==> src/rtl/mem_arb_pkg.sv <==
// Shared types for the memory port arbiter: read-tag owner and tag record.
// Used by mem_port_arbiter and mem_arb_tag_pipe.
package mem_arb_pkg;

  typedef enum logic {
    OWN_IF,
    OWN_D
  } owner_t;

  typedef struct packed {
    logic   valid;
    owner_t owner;
  } rd_tag_t;

  localparam logic [2:0] F3_LW = 3'b010;

endpackage

==> src/rtl/mem_arb_tag_pipe.sv <==
// Fixed-depth shift register of read tags, one stage per cycle of memory read latency.
// Synchronous active-low clear drops every in-flight tag.
module mem_arb_tag_pipe
  import mem_arb_pkg::*;
#(
  parameter int READ_LATENCY = 1
) (
  input  logic    clk,
  input  logic    rst_n,
  input  rd_tag_t push_tag,
  output rd_tag_t tail_tag
);

  rd_tag_t stage_q [READ_LATENCY];

  always_ff @(posedge clk) begin
    if (!rst_n) begin
      for (int i = 0; i < READ_LATENCY; i++) begin
        stage_q[i] <= '0;
      end
    end else begin
      stage_q[0] <= push_tag;
      for (int i = 1; i < READ_LATENCY; i++) begin
        stage_q[i] <= stage_q[i-1];
      end
    end
  end

  assign tail_tag = stage_q[READ_LATENCY-1];

endmodule

==> src/rtl/mem_port_arbiter.sv <==
// Shares the single memory port between fetch and data; routes read returns by tag.
// Define MEM_ARB_ROUND_ROBIN_EN for round-robin instead of data priority + anti-starvation.
module mem_port_arbiter
  import mem_arb_pkg::*;
#(
  parameter int ADDR_W       = 32,
  parameter int DATA_W       = 32,
  parameter int READ_LATENCY = 1,
  parameter int STARVE_LIMIT = 4
) (
  input  logic              clk,
  input  logic              rst_n,
  input  logic              if_req,
  input  logic [ADDR_W-1:0] if_addr,
  output logic              if_gnt,
  output logic              if_rvalid,
  output logic [DATA_W-1:0] if_rdata,
  input  logic              d_req,
  input  logic              d_we,
  input  logic [2:0]        d_funct3,
  input  logic [ADDR_W-1:0] d_addr,
  input  logic [DATA_W-1:0] d_wdata,
  output logic              d_gnt,
  output logic              d_rvalid,
  output logic [DATA_W-1:0] d_rdata,
  output logic              write_mem,
  output logic [2:0]        funct3,
  output logic [ADDR_W-1:0] write_address,
  output logic [DATA_W-1:0] write_data,
  output logic [ADDR_W-1:0] read_address,
  input  logic [DATA_W-1:0] read_data
);

  logic    grant_if;
  logic    grant_d;
  rd_tag_t push_tag;
  rd_tag_t tail_tag;

`ifdef MEM_ARB_ROUND_ROBIN_EN
  // Set when fetch holds priority, i.e. data was granted most recently.
  logic prio_if_q;

  always_comb begin
    grant_d  = rst_n && d_req && (!if_req || !prio_if_q);
    grant_if = rst_n && if_req && !grant_d;
  end

  always_ff @(posedge clk) begin
    if (!rst_n) begin
      prio_if_q <= 1'b0;
    end else if (grant_d) begin
      prio_if_q <= 1'b1;
    end else if (grant_if) begin
      prio_if_q <= 1'b0;
    end
  end
`else
  localparam int CNT_W = $clog2(STARVE_LIMIT + 2);

  logic [CNT_W-1:0] starve_q;
  logic             starve_hit;

  assign starve_hit = (starve_q == CNT_W'(STARVE_LIMIT));

  always_comb begin
    grant_d  = rst_n && d_req && !(if_req && starve_hit);
    grant_if = rst_n && if_req && !grant_d;
  end

  always_ff @(posedge clk) begin
    if (!rst_n) begin
      starve_q <= '0;
    end else if (if_req && !grant_if) begin
      starve_q <= starve_q + 1'b1;
    end else begin
      starve_q <= '0;
    end
  end
`endif

  assign if_gnt = grant_if;
  assign d_gnt  = grant_d;

  always_comb begin
    write_mem     = 1'b0;
    funct3        = '0;
    write_address = '0;
    read_address  = '0;
    write_data    = '0;
    unique case (1'b1)
      grant_d: begin
        write_mem     = d_we;
        funct3        = d_funct3;
        write_address = d_addr;
        read_address  = d_addr;
        write_data    = d_wdata;
      end
      grant_if: begin
        funct3        = F3_LW;
        write_address = if_addr;
        read_address  = if_addr;
      end
      default: ;
    endcase
  end

  // Stores and idle cycles still advance the pipe as empty slots.
  always_comb begin
    push_tag.valid = grant_if || (grant_d && !d_we);
    push_tag.owner = grant_d ? OWN_D : OWN_IF;
  end

  mem_arb_tag_pipe #(
    .READ_LATENCY(READ_LATENCY)
  ) u_tag_pipe (
    .clk     (clk),
    .rst_n   (rst_n),
    .push_tag(push_tag),
    .tail_tag(tail_tag)
  );

  assign if_rvalid = rst_n && tail_tag.valid && (tail_tag.owner == OWN_IF);
  assign d_rvalid  = rst_n && tail_tag.valid && (tail_tag.owner == OWN_D);
  assign if_rdata  = if_rvalid ? read_data : '0;
  assign d_rdata   = d_rvalid ? read_data : '0;

endmodule
==> config.mk <==
export PLATFORM = ihp-sg13g2
export DESIGN_NAME = mem_port_arbiter
export DESIGN_NICKNAME = d
export VERILOG_FILES = /design/src/rtl/mem_arb_pkg.sv /design/src/rtl/mem_arb_tag_pipe.sv /design/src/rtl/mem_port_arbiter.sv
export SDC_FILE = /design/constraint.sdc
export NUM_CORES = 1
export LEC_CHECK = 0
export CAP_MARGIN = 15
export CORE_UTILIZATION = 55
export DETAILED_ROUTE_END_ITERATION = 8
export DONT_BUFFER_PORTS = 1
export GPL_TIMING_DRIVEN = 0
export PLACE_DENSITY = 0.72
export SYNTH_ARGS = -nofsm -noshare
export SYNTH_HDL_FRONTEND = slang
export SYNTH_SLANG_ARGS = --single-unit
export TNS_END_PERCENT = 100
==> constraint.sdc <==
create_clock -name clk -period 1 [get_ports clk]
set_input_delay 0.2 -clock clk [delete_from_list [all_inputs] [get_ports clk]]
set_output_delay 0.2 -clock clk [all_outputs]
set_load 0.05 [all_outputs]
==> results of run 1 <==
[what timing repair did]
item,in CTS
pin swaps,134
gates resized for setup,170
setup buffers,18
setup endpoints to repair,168
[stage by stage]
stage / worst slack [ns] / setup TNS (ns)
2_1_floorplan: -0.518 / -22.95
3_3_place_gp: -0.663 / -34.74
3_5_place_dp: -0.822 / -51.73
4_1_cts: -0.874 / -58.45
[logic make-up after synthesis]
family | count (synthesis) | share of synthesized area
AND/OR/NAND/NOR | 143 | 0.493
AO/OA/AOI/OAI | 37 | 0.134
XOR/XNOR | 2 | 0.0116
buffers and inverters | 87 | 0.260
other | 1 | 0.00289
flip-flops | 5 | 0.0977
==> flow_metrics.tcl, run 1 <==
set metrics [dict create \
    yosysTopAreaCellShare 0.362 \
    synth_cells 275 \
    syn_avg_cell_area_um2 9.12 \
    clock_sinks 5 \
    placed_cell_area_um2 2750 \
    yosysMostFrequentCell "and2_1" \
    die_y_um 103 \
    yosys-top-cells-area "and2_1 (36%), o21ai_1 (12%), buf_1 (11%)" \
    place_hpwl_um 10900 \
    synth_area_um2 2510 \
    cts_buffers 3 \
    clockBufferDepth 2 \
    error_line "[ERROR DPL-0033] detailed placement checks failed during check placement." \
    initial_core_util 0.581 \
    cts_hold_buf 0 \
    antenna_found_initial 0 \
    yosys.cell_types.count 17 \
    pin_count 304 \
    synth-seq-cells 5 \
    synth_seq_area_share 0.0977 \
    synthFlopType "dfrbpq_1" \
    dpl.cell_count 295 \
    port_buffers 0 \
    rows 17 \
    synthTopCellsByCount "and2_1 (100), buf_1 (38), inv_1 (36), nand2_1 (36), o21ai_1 (34)" \
    synth.largest_area_cell "and2_1" \
    status "did not finish" \
    htreeDepth 1 \
    stop_stage "global routing (5_1_grt)" \
    worst-ep-kind "top-level output" \
    root_buffer "buf_2" \
    place_congestion 0.748 \
    die_width_um 103 \
    worst_endpoint "write_address[2]" \
    grt_max_degree 9 \
    yosys_warnings 1 \
]
==> run 2, diff against run 1 <==
--- a/config.mk
+++ b/config.mk
@@ -6,11 +6,12 @@
 export NUM_CORES = 1
 export LEC_CHECK = 0
 export CAP_MARGIN = 15
-export CORE_UTILIZATION = 55
+export CORE_AREA = 18 18 109 112
 export DETAILED_ROUTE_END_ITERATION = 8
+export DIE_AREA = 0 0 127 130
 export DONT_BUFFER_PORTS = 1
 export GPL_TIMING_DRIVEN = 0
-export PLACE_DENSITY = 0.72
+export PLACE_DENSITY_LB_ADDON = 0.15
 export SYNTH_ARGS = -nofsm -noshare
 export SYNTH_HDL_FRONTEND = slang
 export SYNTH_SLANG_ARGS = --single-unit
==> constraint.sdc (replaced) <==
create_clock -name clk -period 1.3 [get_ports clk]
set_input_delay 0.26 -clock clk [delete_from_list [all_inputs] [get_ports clk]]
set_output_delay 0.26 -clock clk [all_outputs]
set_load 0.05 [all_outputs]
==> flow_metrics.tcl, run 2 <==
set metrics [dict create \
    synth_comb_area_leader "simple AND/OR/NAND/NOR gates" \
    synth_area_um2 2510 \
    synthToLayoutAreaGrowth_pct 64.9 \
    synthTopCellsByCount "and2_1 (100), buf_1 (38), inv_1 (36), nand2_1 (36), o21ai_1 (34)" \
    route.antenna.remaining_nets 0 \
    clock_sinks 5 \
    clk_latency_ns 0.16 \
    rsz0062_at_grt "yes" \
    die_width_um 127 \
    maxCapViolCount 0 \
    largest_reg_flops 3 \
    initial_core_util 0.305 \
    fin_crit_ns 1.94 \
    grt_overflow 0 \
    r2r_start "starve_q[0]$_SDFF_PN0_" \
    pin_count 304 \
    synth.largest_area_cell "and2_1" \
    cts_tree "done" \
    drt_iter0_drc 132 \
    synth-compound-area-share 0.134 \
    htreeDepth 1 \
    yosys.cell_types.count 17 \
    finish.utilization 0.502 \
    grt_max_degree 9 \
    relSlewSlack 0.745 \
    synth-xor-area-share 0.0116 \
    clockBufferDepth 2 \
    muxShareOfSynthArea 0 \
    diodes 0 \
    cp_max_fo 7 \
    yosys_warnings 1 \
    antenna_found_initial 0 \
    cts_buffers 3 \
    core-area_um2 8230 \
    cp.required_ns 1.04 \
    reg2reg_depth 23 \
    synthSimpleGateAreaFrac 0.493 \
    route.detailed.drc 0 \
    nNetsFinal 477 \
    finalMaxSlewViolations 0 \
    worstSetupStartpoint "starve_q[0]$_SDFF_PN0_" \
    instances_no_fill 340 \
    port_buffers 0 \
    layout_common_cells "and2_2 (81), nand2_1 (35), inv_1 (35)" \
    post-place-ws_ns -0.578 \
    yosysMostFrequentCell "and2_1" \
    die_y_um 130 \
    cp.arrival_ns 1.68 \
    max_flop_register "starve_q" \
    vias 1829 \
    skew_ns 0.00119 \
    dpl.cell_count 295 \
    hold_path_depth 1 \
    place_hpwl_um 10300 \
    setup_tns_ns -35.19 \
    cts_hold_buf 0 \
    totalWireLength_um 12400 \
    min_to "u_tag_pipe.stage_q[0][1]$_SDFF_PN0_" \
    grt_pass1_wl_um 16300 \
    root_buffer "buf_4" \
    yosysTopAreaCellShare 0.362 \
    synthFlopType "dfrbpq_1" \
    power.density_nw_per_um2 259 \
    hold_viol_final 0 \
    violations "setup timing" \
    grt_pass1_vias 1806 \
    fillers 501 \
    min-delay-start "d_we" \
    yosys-top-cells-area "and2_1 (36%), o21ai_1 (12%), buf_1 (11%)" \
    reg_top3 "starve_q (3), u_tag_pipe.stage_q (2)" \
    well_tap_count 0 \
    endpoint_kind "output port" \
    ir_drop_mv 3.91 \
    place_congestion 0.703 \
    post-route-period-util 1.49 \
    wl_per_cell_um 36.5 \
    setup_viol 102 \
    vias_per_cell 5.38 \
    status "finished with violations" \
    rr_endpoint "u_tag_pipe.stage_q[0][0]$_SDFF_PN0_" \
    critPathLaunchType "flip-flop" \
    synth_cells 275 \
    die_area_um2 16500 \
    leakage_nw 305 \
    synth_seq_area_share 0.0977 \
    syn_avg_cell_area_um2 9.12 \
    layout_commonest_cell "and2_2" \
    synth-seq-cells 5 \
    drive_above_1_share 0.506 \
    rows 24 \
    worst_slack_ns -0.639 \
    drv_fanout 0 \
    drt_pass1_iterations 4 \
    criticalPathCategory "reg2out" \
    hp-class "in2reg" \
    tightest_slew_ns 0.639 \
    clk_pin_slew_ns 0.03 \
    grt_usage 0.0908 \
    r2r_slack_ns -0.52 \
    fmaxAchievable_mhz 516 \
]
[run 2: worst max-delay path by stage]
stage	slack [ns]	depth (start not counted)	end
floorplan	-0.28	7	write_address[10]
global placement	-0.44	7	write_address[22]
detailed placement	-0.58	8	write_address[22]
CTS	-0.65	8	write_address[22]
global route	-0.72	8	write_address[22]
finish	-0.64	8	write_address[22]
[run 2: layout make-up]
| type | count | area (um^2) | share of cell area |
|---|---|---|---|
| tie cells | 5 | 36.3 | 0.00878 |
| multi-input cells | 182 | 1760 | 0.427 |
| flip-flops and latches | 5 | 250 | 0.0606 |
| clock buffers | 3 | 43.5 | 0.0105 |
| repair buffers | 58 | 1070 | 0.258 |
| plain buffers | 50 | 757 | 0.183 |
| inverters | 36 | 210 | 0.0509 |
| clock inverters | 1 | 5.44 | 0.00132 |
[run 2: critical path: stages, from the launching register on]
cell and delay (ns):
dfrbpq_2 0.19, nor2_2 0.07, a21oi_2 0.06, nand3b_1 0.14
buf_8 0.12, buf_8 0.08, buf_16 0.07, o21ai_1 0.49
buf_4 0.30
[run 2: repair_timing]
item / 4_1_cts / 5_1_grt
pin swaps: 72 / 22
endpoints found under the setup margin: 141 / 153
resized for setup: 149 / 39
setup buffers: 12 / 31
[run 2: where the power goes]
group | internal [W] | total [W] | switching, W
sequential | 0.000215 | 0.000217 | 0.00000220
combinational | 0.000246 | 0.000723 | 0.000476
clock | 0.0000863 | 0.000130 | 0.0000435
total | 0.000547 | 0.00107 | 0.000522
[run 2: metal layers]
layer / global-route usage / wire [um] / vias up / share of wire
Metal1: - / - / 914 / -
Metal2: 0.214 / 5890 / 859 / 0.47
Metal3: 0.149 / 6110 / 56 / 0.49
Metal4: 0.00641 / 422 / 0 / 0.034
Metal5: 0 / 0 / - / 0
[run 2: per-stage QoR]
| stage | total power, W | cell area [um^2] | hold slack, ns |
|---|---|---|---|
| after floorplan | 0.000707 | 2600 | 0.259 |
| after global placement | 0.000757 | 2600 | 0.273 |
| after detailed placement | 0.000764 | 2710 | 0.274 |
| after CTS | 0.00101 | 3630 | 0.194 |
| after global routing | 0.00111 | 4140 | 0.199 |
| final | 0.00107 | 4140 | 0.191 |
[run 2: kinds of logic after synthesis]
kind of cell / Yosys count
flops: 5
other cells: 1
simple gates: 143
buf+inv: 87
compound gates: 37
xor+xnor: 2
(Power assumes the default switching activity.)
==> run 3, diff against run 2 <==
--- a/config.mk
+++ b/config.mk
@@ -7,11 +7,13 @@
 export LEC_CHECK = 0
 export CAP_MARGIN = 15
 export CORE_AREA = 18 18 109 112
+export CTS_CLUSTER_SIZE = 6
 export DETAILED_ROUTE_END_ITERATION = 8
 export DIE_AREA = 0 0 127 130
 export DONT_BUFFER_PORTS = 1
 export GPL_TIMING_DRIVEN = 0
 export PLACE_DENSITY_LB_ADDON = 0.15
+export SETUP_SLACK_MARGIN = 0.5
 export SYNTH_ARGS = -nofsm -noshare
 export SYNTH_HDL_FRONTEND = slang
 export SYNTH_SLANG_ARGS = --single-unit
==> flow_metrics.tcl, run 3 (synthesis gave the netlist of run 2 again) <==
set metrics [dict create \
    htreeDepth 1 \
    well_tap_count 0 \
    largest_reg_flops 3 \
    critPathLaunchType "flip-flop" \
    power.density_nw_per_um2 235 \
    maxCapViolCount 0 \
    totalWireLength_um 12400 \
    grt_overflow 0 \
    core-area_um2 8230 \
    synthToLayoutAreaGrowth_pct 93.1 \
    antenna_found_initial 0 \
    clockBufferDepth 2 \
    root_buffer "buf_4" \
    skew_ns 0.00185 \
    tightest_slew_ns 0.614 \
    criticalPathCategory "reg2out" \
    seq_area_um2 250 \
    reg2reg_depth 13 \
    diodes 0 \
    hp-class "in2reg" \
    hold_viol_final 0 \
    vias_per_cell 5.36 \
    drt_pass1_iterations 4 \
    status "finished with violations" \
    vias 1801 \
    cp.required_ns 1.04 \
    nNetsFinal 473 \
    die_width_um 127 \
    post-route-period-util 1.50 \
    port_buffers 0 \
    grt_usage 0.0922 \
    route.detailed.drc 0 \
    route.antenna.remaining_nets 0 \
    hold_path_depth 1 \
    cts_tree "done" \
    cp_max_fo 8 \
    r2r_slack_ns 0.11 \
    multi_input_area_um2 1850 \
    fmaxAchievable_mhz 513 \
    endpoint_kind "output port" \
    worst_slack_ns -0.648 \
    fillers 441 \
    drv_fanout 0 \
    reg_top3 "starve_q (3), u_tag_pipe.stage_q (2)" \
    cts_buffers 3 \
    initial_core_util 0.305 \
    die_area_um2 16500 \
    rsz0062_at_grt "yes" \
    pin_count 304 \
    fin_crit_ns 1.95 \
    clk_latency_ns 0.16 \
    grt_pass1_wl_um 16400 \
    relSlewSlack 0.755 \
    clk_pin_slew_ns 0.03 \
    finalMaxSlewViolations 0 \
    max_flop_register "starve_q" \
    r2r_start "starve_q[1]$_SDFF_PN0_" \
    grt_max_degree 11 \
    post-place-ws_ns -0.651 \
    worstSetupStartpoint "starve_q[1]$_SDFF_PN0_" \
    setup_viol 101 \
    drive_above_1_share 0.661 \
    hold_ws_ns 0.182 \
    leakage_nw 290 \
    die_y_um 130 \
    rr_endpoint "u_tag_pipe.stage_q[0][1]$_SDFF_PN0_" \
    wl_per_cell_um 36.9 \
    ir_drop_mv 5.35 \
    crit_path_end "write_address[7]" \
    clock_sinks 5 \
    layout_common_cells "and2_2 (99), inv_1 (34), o21ai_1 (34)" \
    place_congestion 0.646 \
    place_hpwl_um 10400 \
    cp.arrival_ns 1.69 \
    violations "setup timing" \
    drt_iter0_drc 141 \
    grt_pass1_vias 1785 \
    layout_commonest_cell "and2_2" \
    rows 24 \
]
==> run 3: changes by cell type in the layout (fill, tap and decap cells not counted), sizes merged <==
cell	delta
buf	-4
==> run 3: how the worst min path moves through the flow <==
stage | from | to | slack, ns
final | d_we | u_tag_pipe.stage_q[0][1]$_SDFF_PN0_ | 0.18
after global routing | d_we | u_tag_pipe.stage_q[0][1]$_SDFF_PN0_ | 0.19
after detailed placement | starve_q[0]$_SDFF_PN0_ | starve_q[0]$_SDFF_PN0_ | 0.27
after floorplan | starve_q[0]$_SDFF_PN0_ | starve_q[0]$_SDFF_PN0_ | 0.26
after global placement | starve_q[0]$_SDFF_PN0_ | starve_q[0]$_SDFF_PN0_ | 0.27
after CTS | d_we | u_tag_pipe.stage_q[0][1]$_SDFF_PN0_ | 0.18
==> run 3: cell type report <==
| class | count | share of cell area |
|---|---|---|
| Multi-Input combinational cell | 182 | 0.383 |
| Timing Repair Buffer | 53 | 0.296 |
| Buffer | 51 | 0.206 |
| Sequential cell | 5 | 0.0517 |
| Inverter | 36 | 0.0461 |
| Clock buffer | 3 | 0.00899 |
| Tie cell | 5 | 0.00749 |
| Clock inverter | 1 | 0.00112 |
==> run 3: worst max-delay path, stage by stage, from the launching register on <==
cell and delay, ns:
dfrbpq_2 0.19, nor2_2 0.07, a21oi_2 0.06, nand3b_1 0.15, buf_8 0.13, buf_16 0.08
buf_16 0.07, buf_1 0.06, o21ai_1 0.44, buf_2 0.28
==> run 3: where the power goes <==
group / total, W / switching [W] / internal [W]
clock network: 0.000129 / 0.0000424 / 0.0000862
logic: 0.000790 / 0.000487 / 0.000303
registers: 0.000217 / 0.00000203 / 0.000215
total: 0.00114 / 0.000531 / 0.000605
==> run 3: repair_timing <==
action | CTS | global route
gates resized for setup | 98 | 51
pin swaps | 52 | 40
setup buffers | 25 | 12
hold buffers | 0 | 0
setup endpoints to repair | 172 | 172
==> run 3: metrics by stage <==
| stage | util | total power (W) | TNS (ns) | std cells | area (um^2) |
|---|---|---|---|---|---|
| final | 0.588 | 0.00114 | -45.59 | 336 | 4840 |
| after global routing | 0.588 | 0.00118 | -53.01 | 336 | 4840 |
| after CTS | 0.519 | 0.00106 | -34.78 | 322 | 4270 |
| after detailed placement | 0.385 | 0.000808 | -23.58 | 293 | 3170 |
| after global placement | 0.372 | 0.000799 | -14.47 | 279 | 3060 |
| after floorplan | - | 0.000752 | -8.27 | 279 | 3060 |
==> run 3: layer usage <==
| metal | GRT usage | vias to the layer above | wire length (um) |
|---|---|---|---|
| Metal5 | 0 | - | 0 |
| Metal4 | 0.000279 | 0 | 151 |
| Metal3 | 0.152 | 37 | 6090 |
| Metal2 | 0.223 | 860 | 6170 |
| Metal1 | - | 904 | - |
==> run 4, diff against run 3 <==
--- a/config.mk
+++ b/config.mk
@@ -6,6 +6,8 @@
 export NUM_CORES = 1
 export LEC_CHECK = 0
 export CAP_MARGIN = 15
+export CELL_PAD_IN_SITES_DETAIL_PLACEMENT = 1
+export CELL_PAD_IN_SITES_GLOBAL_PLACEMENT = 1
 export CORE_AREA = 18 18 109 112
 export CTS_CLUSTER_SIZE = 6
 export DETAILED_ROUTE_END_ITERATION = 8
==> flow_metrics.tcl, run 4 (synthesis gave the netlist of run 2 again) <==
set metrics [dict create \
    status "finished with violations" \
    violations "setup timing" \
    rsz0062_at_grt "yes" \
    initial_core_util 0.305 \
    port_buffers 0 \
    layout_commonest_cell "and2_2" \
    grt_pass1_vias 1878 \
    cp_max_fo 5 \
    hold_ws_ns 0.195 \
    cp_slowest_cell "o21ai_1" \
    route.antenna.remaining_nets 0 \
    grt_pass1_wl_um 18200 \
    root_buffer "buf_4" \
    cp.arrival_ns 1.71 \
    power.total_w 0.00114 \
    post-route-period-util 1.52 \
    cpMostUsedCell "buf_8" \
    relSlewSlack 0.735 \
    seq_area_um2 252 \
    wl_metal4_um 100 \
    well_tap_count 0 \
    crit_buf_inv 4 \
    nNetsFinal 490 \
    cts_buffers 3 \
    largest_reg_flops 3 \
    endpoint_kind "output port" \
    worst_slack_ns -0.672 \
    place_hpwl_um 11500 \
    fillers 575 \
    hp-class "in2reg" \
    critPathLaunchType "flip-flop" \
    setup_viol 103 \
    post-place-ws_ns -0.654 \
    clock_sinks 5 \
    cp.depth 8 \
    cts_tree "done" \
    synthToLayoutAreaGrowth_pct 96.8 \
    hold_viol_final 0 \
    antenna_found_initial 0 \
    core-area_um2 8230 \
    vias_per_cell 5.44 \
    worstPathCellList "nor2_2 > a21oi_2 > nand3b_1 > buf_8 > buf_1 > buf_8 > o21ai_1 > buf_4" \
    drv_fanout 0 \
    die_width_um 127 \
    finish.utilization 0.600 \
    worst_path_largest_cell_delay_ns 0.48 \
    drt_iter0_drc 89 \
    grt_max_degree 11 \
    hold_path_depth 1 \
    diodes 0 \
    die_y_um 130 \
    multi_input_area_um2 1830 \
    grt_usage 0.103 \
    place_congestion 0.632 \
    drive_above_1_share 0.609 \
    htreeDepth 1 \
    power.density_nw_per_um2 232 \
    clk_latency_ns 0.16 \
    pin_count 304 \
    die_area_um2 16500 \
    skew_ns 0.00187 \
    grt_overflow 0 \
    ir_drop_mv 2.67 \
    route.detailed.drc 0 \
    drt_pass1_iterations 4 \
    rows 24 \
    reg2reg_depth 23 \
    totalWireLength_um 14100 \
    tightest_slew_ns 0.664 \
    clockBufferDepth 2 \
    wl_per_cell_um 40.0 \
    cp_top_family "buffers and inverters" \
    layout_common_cells "and2_2 (99), inv_1 (34), o21ai_1 (34)" \
    max_flop_register "starve_q" \
    fin_crit_ns 1.97 \
    wl_metal2_um 7430 \
    cp.required_ns 1.04 \
    vias 1922 \
    instances_no_fill 353 \
    criticalPathCategory "reg2out" \
    dpl.cell_count 293 \
    metal3_length_um 6610 \
    leakage_nw 241 \
    reg_top3 "starve_q (3), u_tag_pipe.stage_q (2)" \
    finalMaxSlewViolations 0 \
    maxCapViolCount 0 \
    clk_pin_slew_ns 0.03 \
    fmaxAchievable_mhz 507 \
]
==> run 4: cell types whose count changed in the layout (fill, tap and decap cells not counted) <==
cell / delta
buf_1: +18
buf_16: -1
buf_2: -1
buf_8: +1
dfrbpq_1: -1
dfrbpq_2: +1
inv_16: +1
inv_8: -1
nand2_1: +7
nand2_2: -7
==> run 4: through the flow <==
step,cell area [um^2],TNS [ns]
3_3_place_gp,3060,-15.12
4_1_cts,4320,-33.73
6_report,4940,-48.05
3_5_place_dp,3170,-23.71
2_1_floorplan,3060,-8.27
5_1_grt,4940,-57.48
==> run 4: what timing repair did <==
| item | CTS | global route |
|---|---|---|
| gates cloned | 0 | 0 |
| hold buffers | 0 | 0 |
| pin swaps | 55 | 31 |
| setup buffers | 23 | 31 |
| setup endpoints to repair | 172 | 172 |
| resized for setup | 96 | 46 |
==> run 4: power by group <==
group / total (W) / switching, W / internal, W
Clock: 0.000127 / 0.0000403 / 0.0000862
Sequential: 0.000218 / 0.00000204 / 0.000216
Combinational: 0.000799 / 0.000496 / 0.000303
Total: 0.00114 / 0.000538 / 0.000606
==> run 4: layer usage <==
metal,share of wire,GRT usage,vias to the layer above
Metal1,-,-,944
Metal2,0.53,0.258,952
Metal5,0,0,-
Metal3,0.47,0.165,26
Metal4,0.0071,0,0
==> run 4: cell type report <==
| cell class | instances | share of cell area |
|---|---|---|
| buffer | 51 | 0.199 |
| clock buffer | 3 | 0.00882 |
| clock inverter | 1 | 0.00110 |
| inverter | 36 | 0.0485 |
| multi-input combinational | 182 | 0.371 |
| sequential | 5 | 0.0511 |
| tie | 5 | 0.00735 |
| timing repair buffer | 70 | 0.314 |
==> run 4: final timing paths <==
check,end,slack (ns),startpoint
hold reg to reg,starve_q[2]$_SDFF_PN0_,0.38,starve_q[2]$_SDFF_PN0_
setup reg to reg,u_tag_pipe.stage_q[0][0]$_SDFF_PN0_,-0.64,starve_q[0]$_SDFF_PN0_
setup / recovery,write_address[1],-0.67,starve_q[0]$_SDFF_PN0_
hold / removal,u_tag_pipe.stage_q[0][1]$_SDFF_PN0_,0.19,d_we
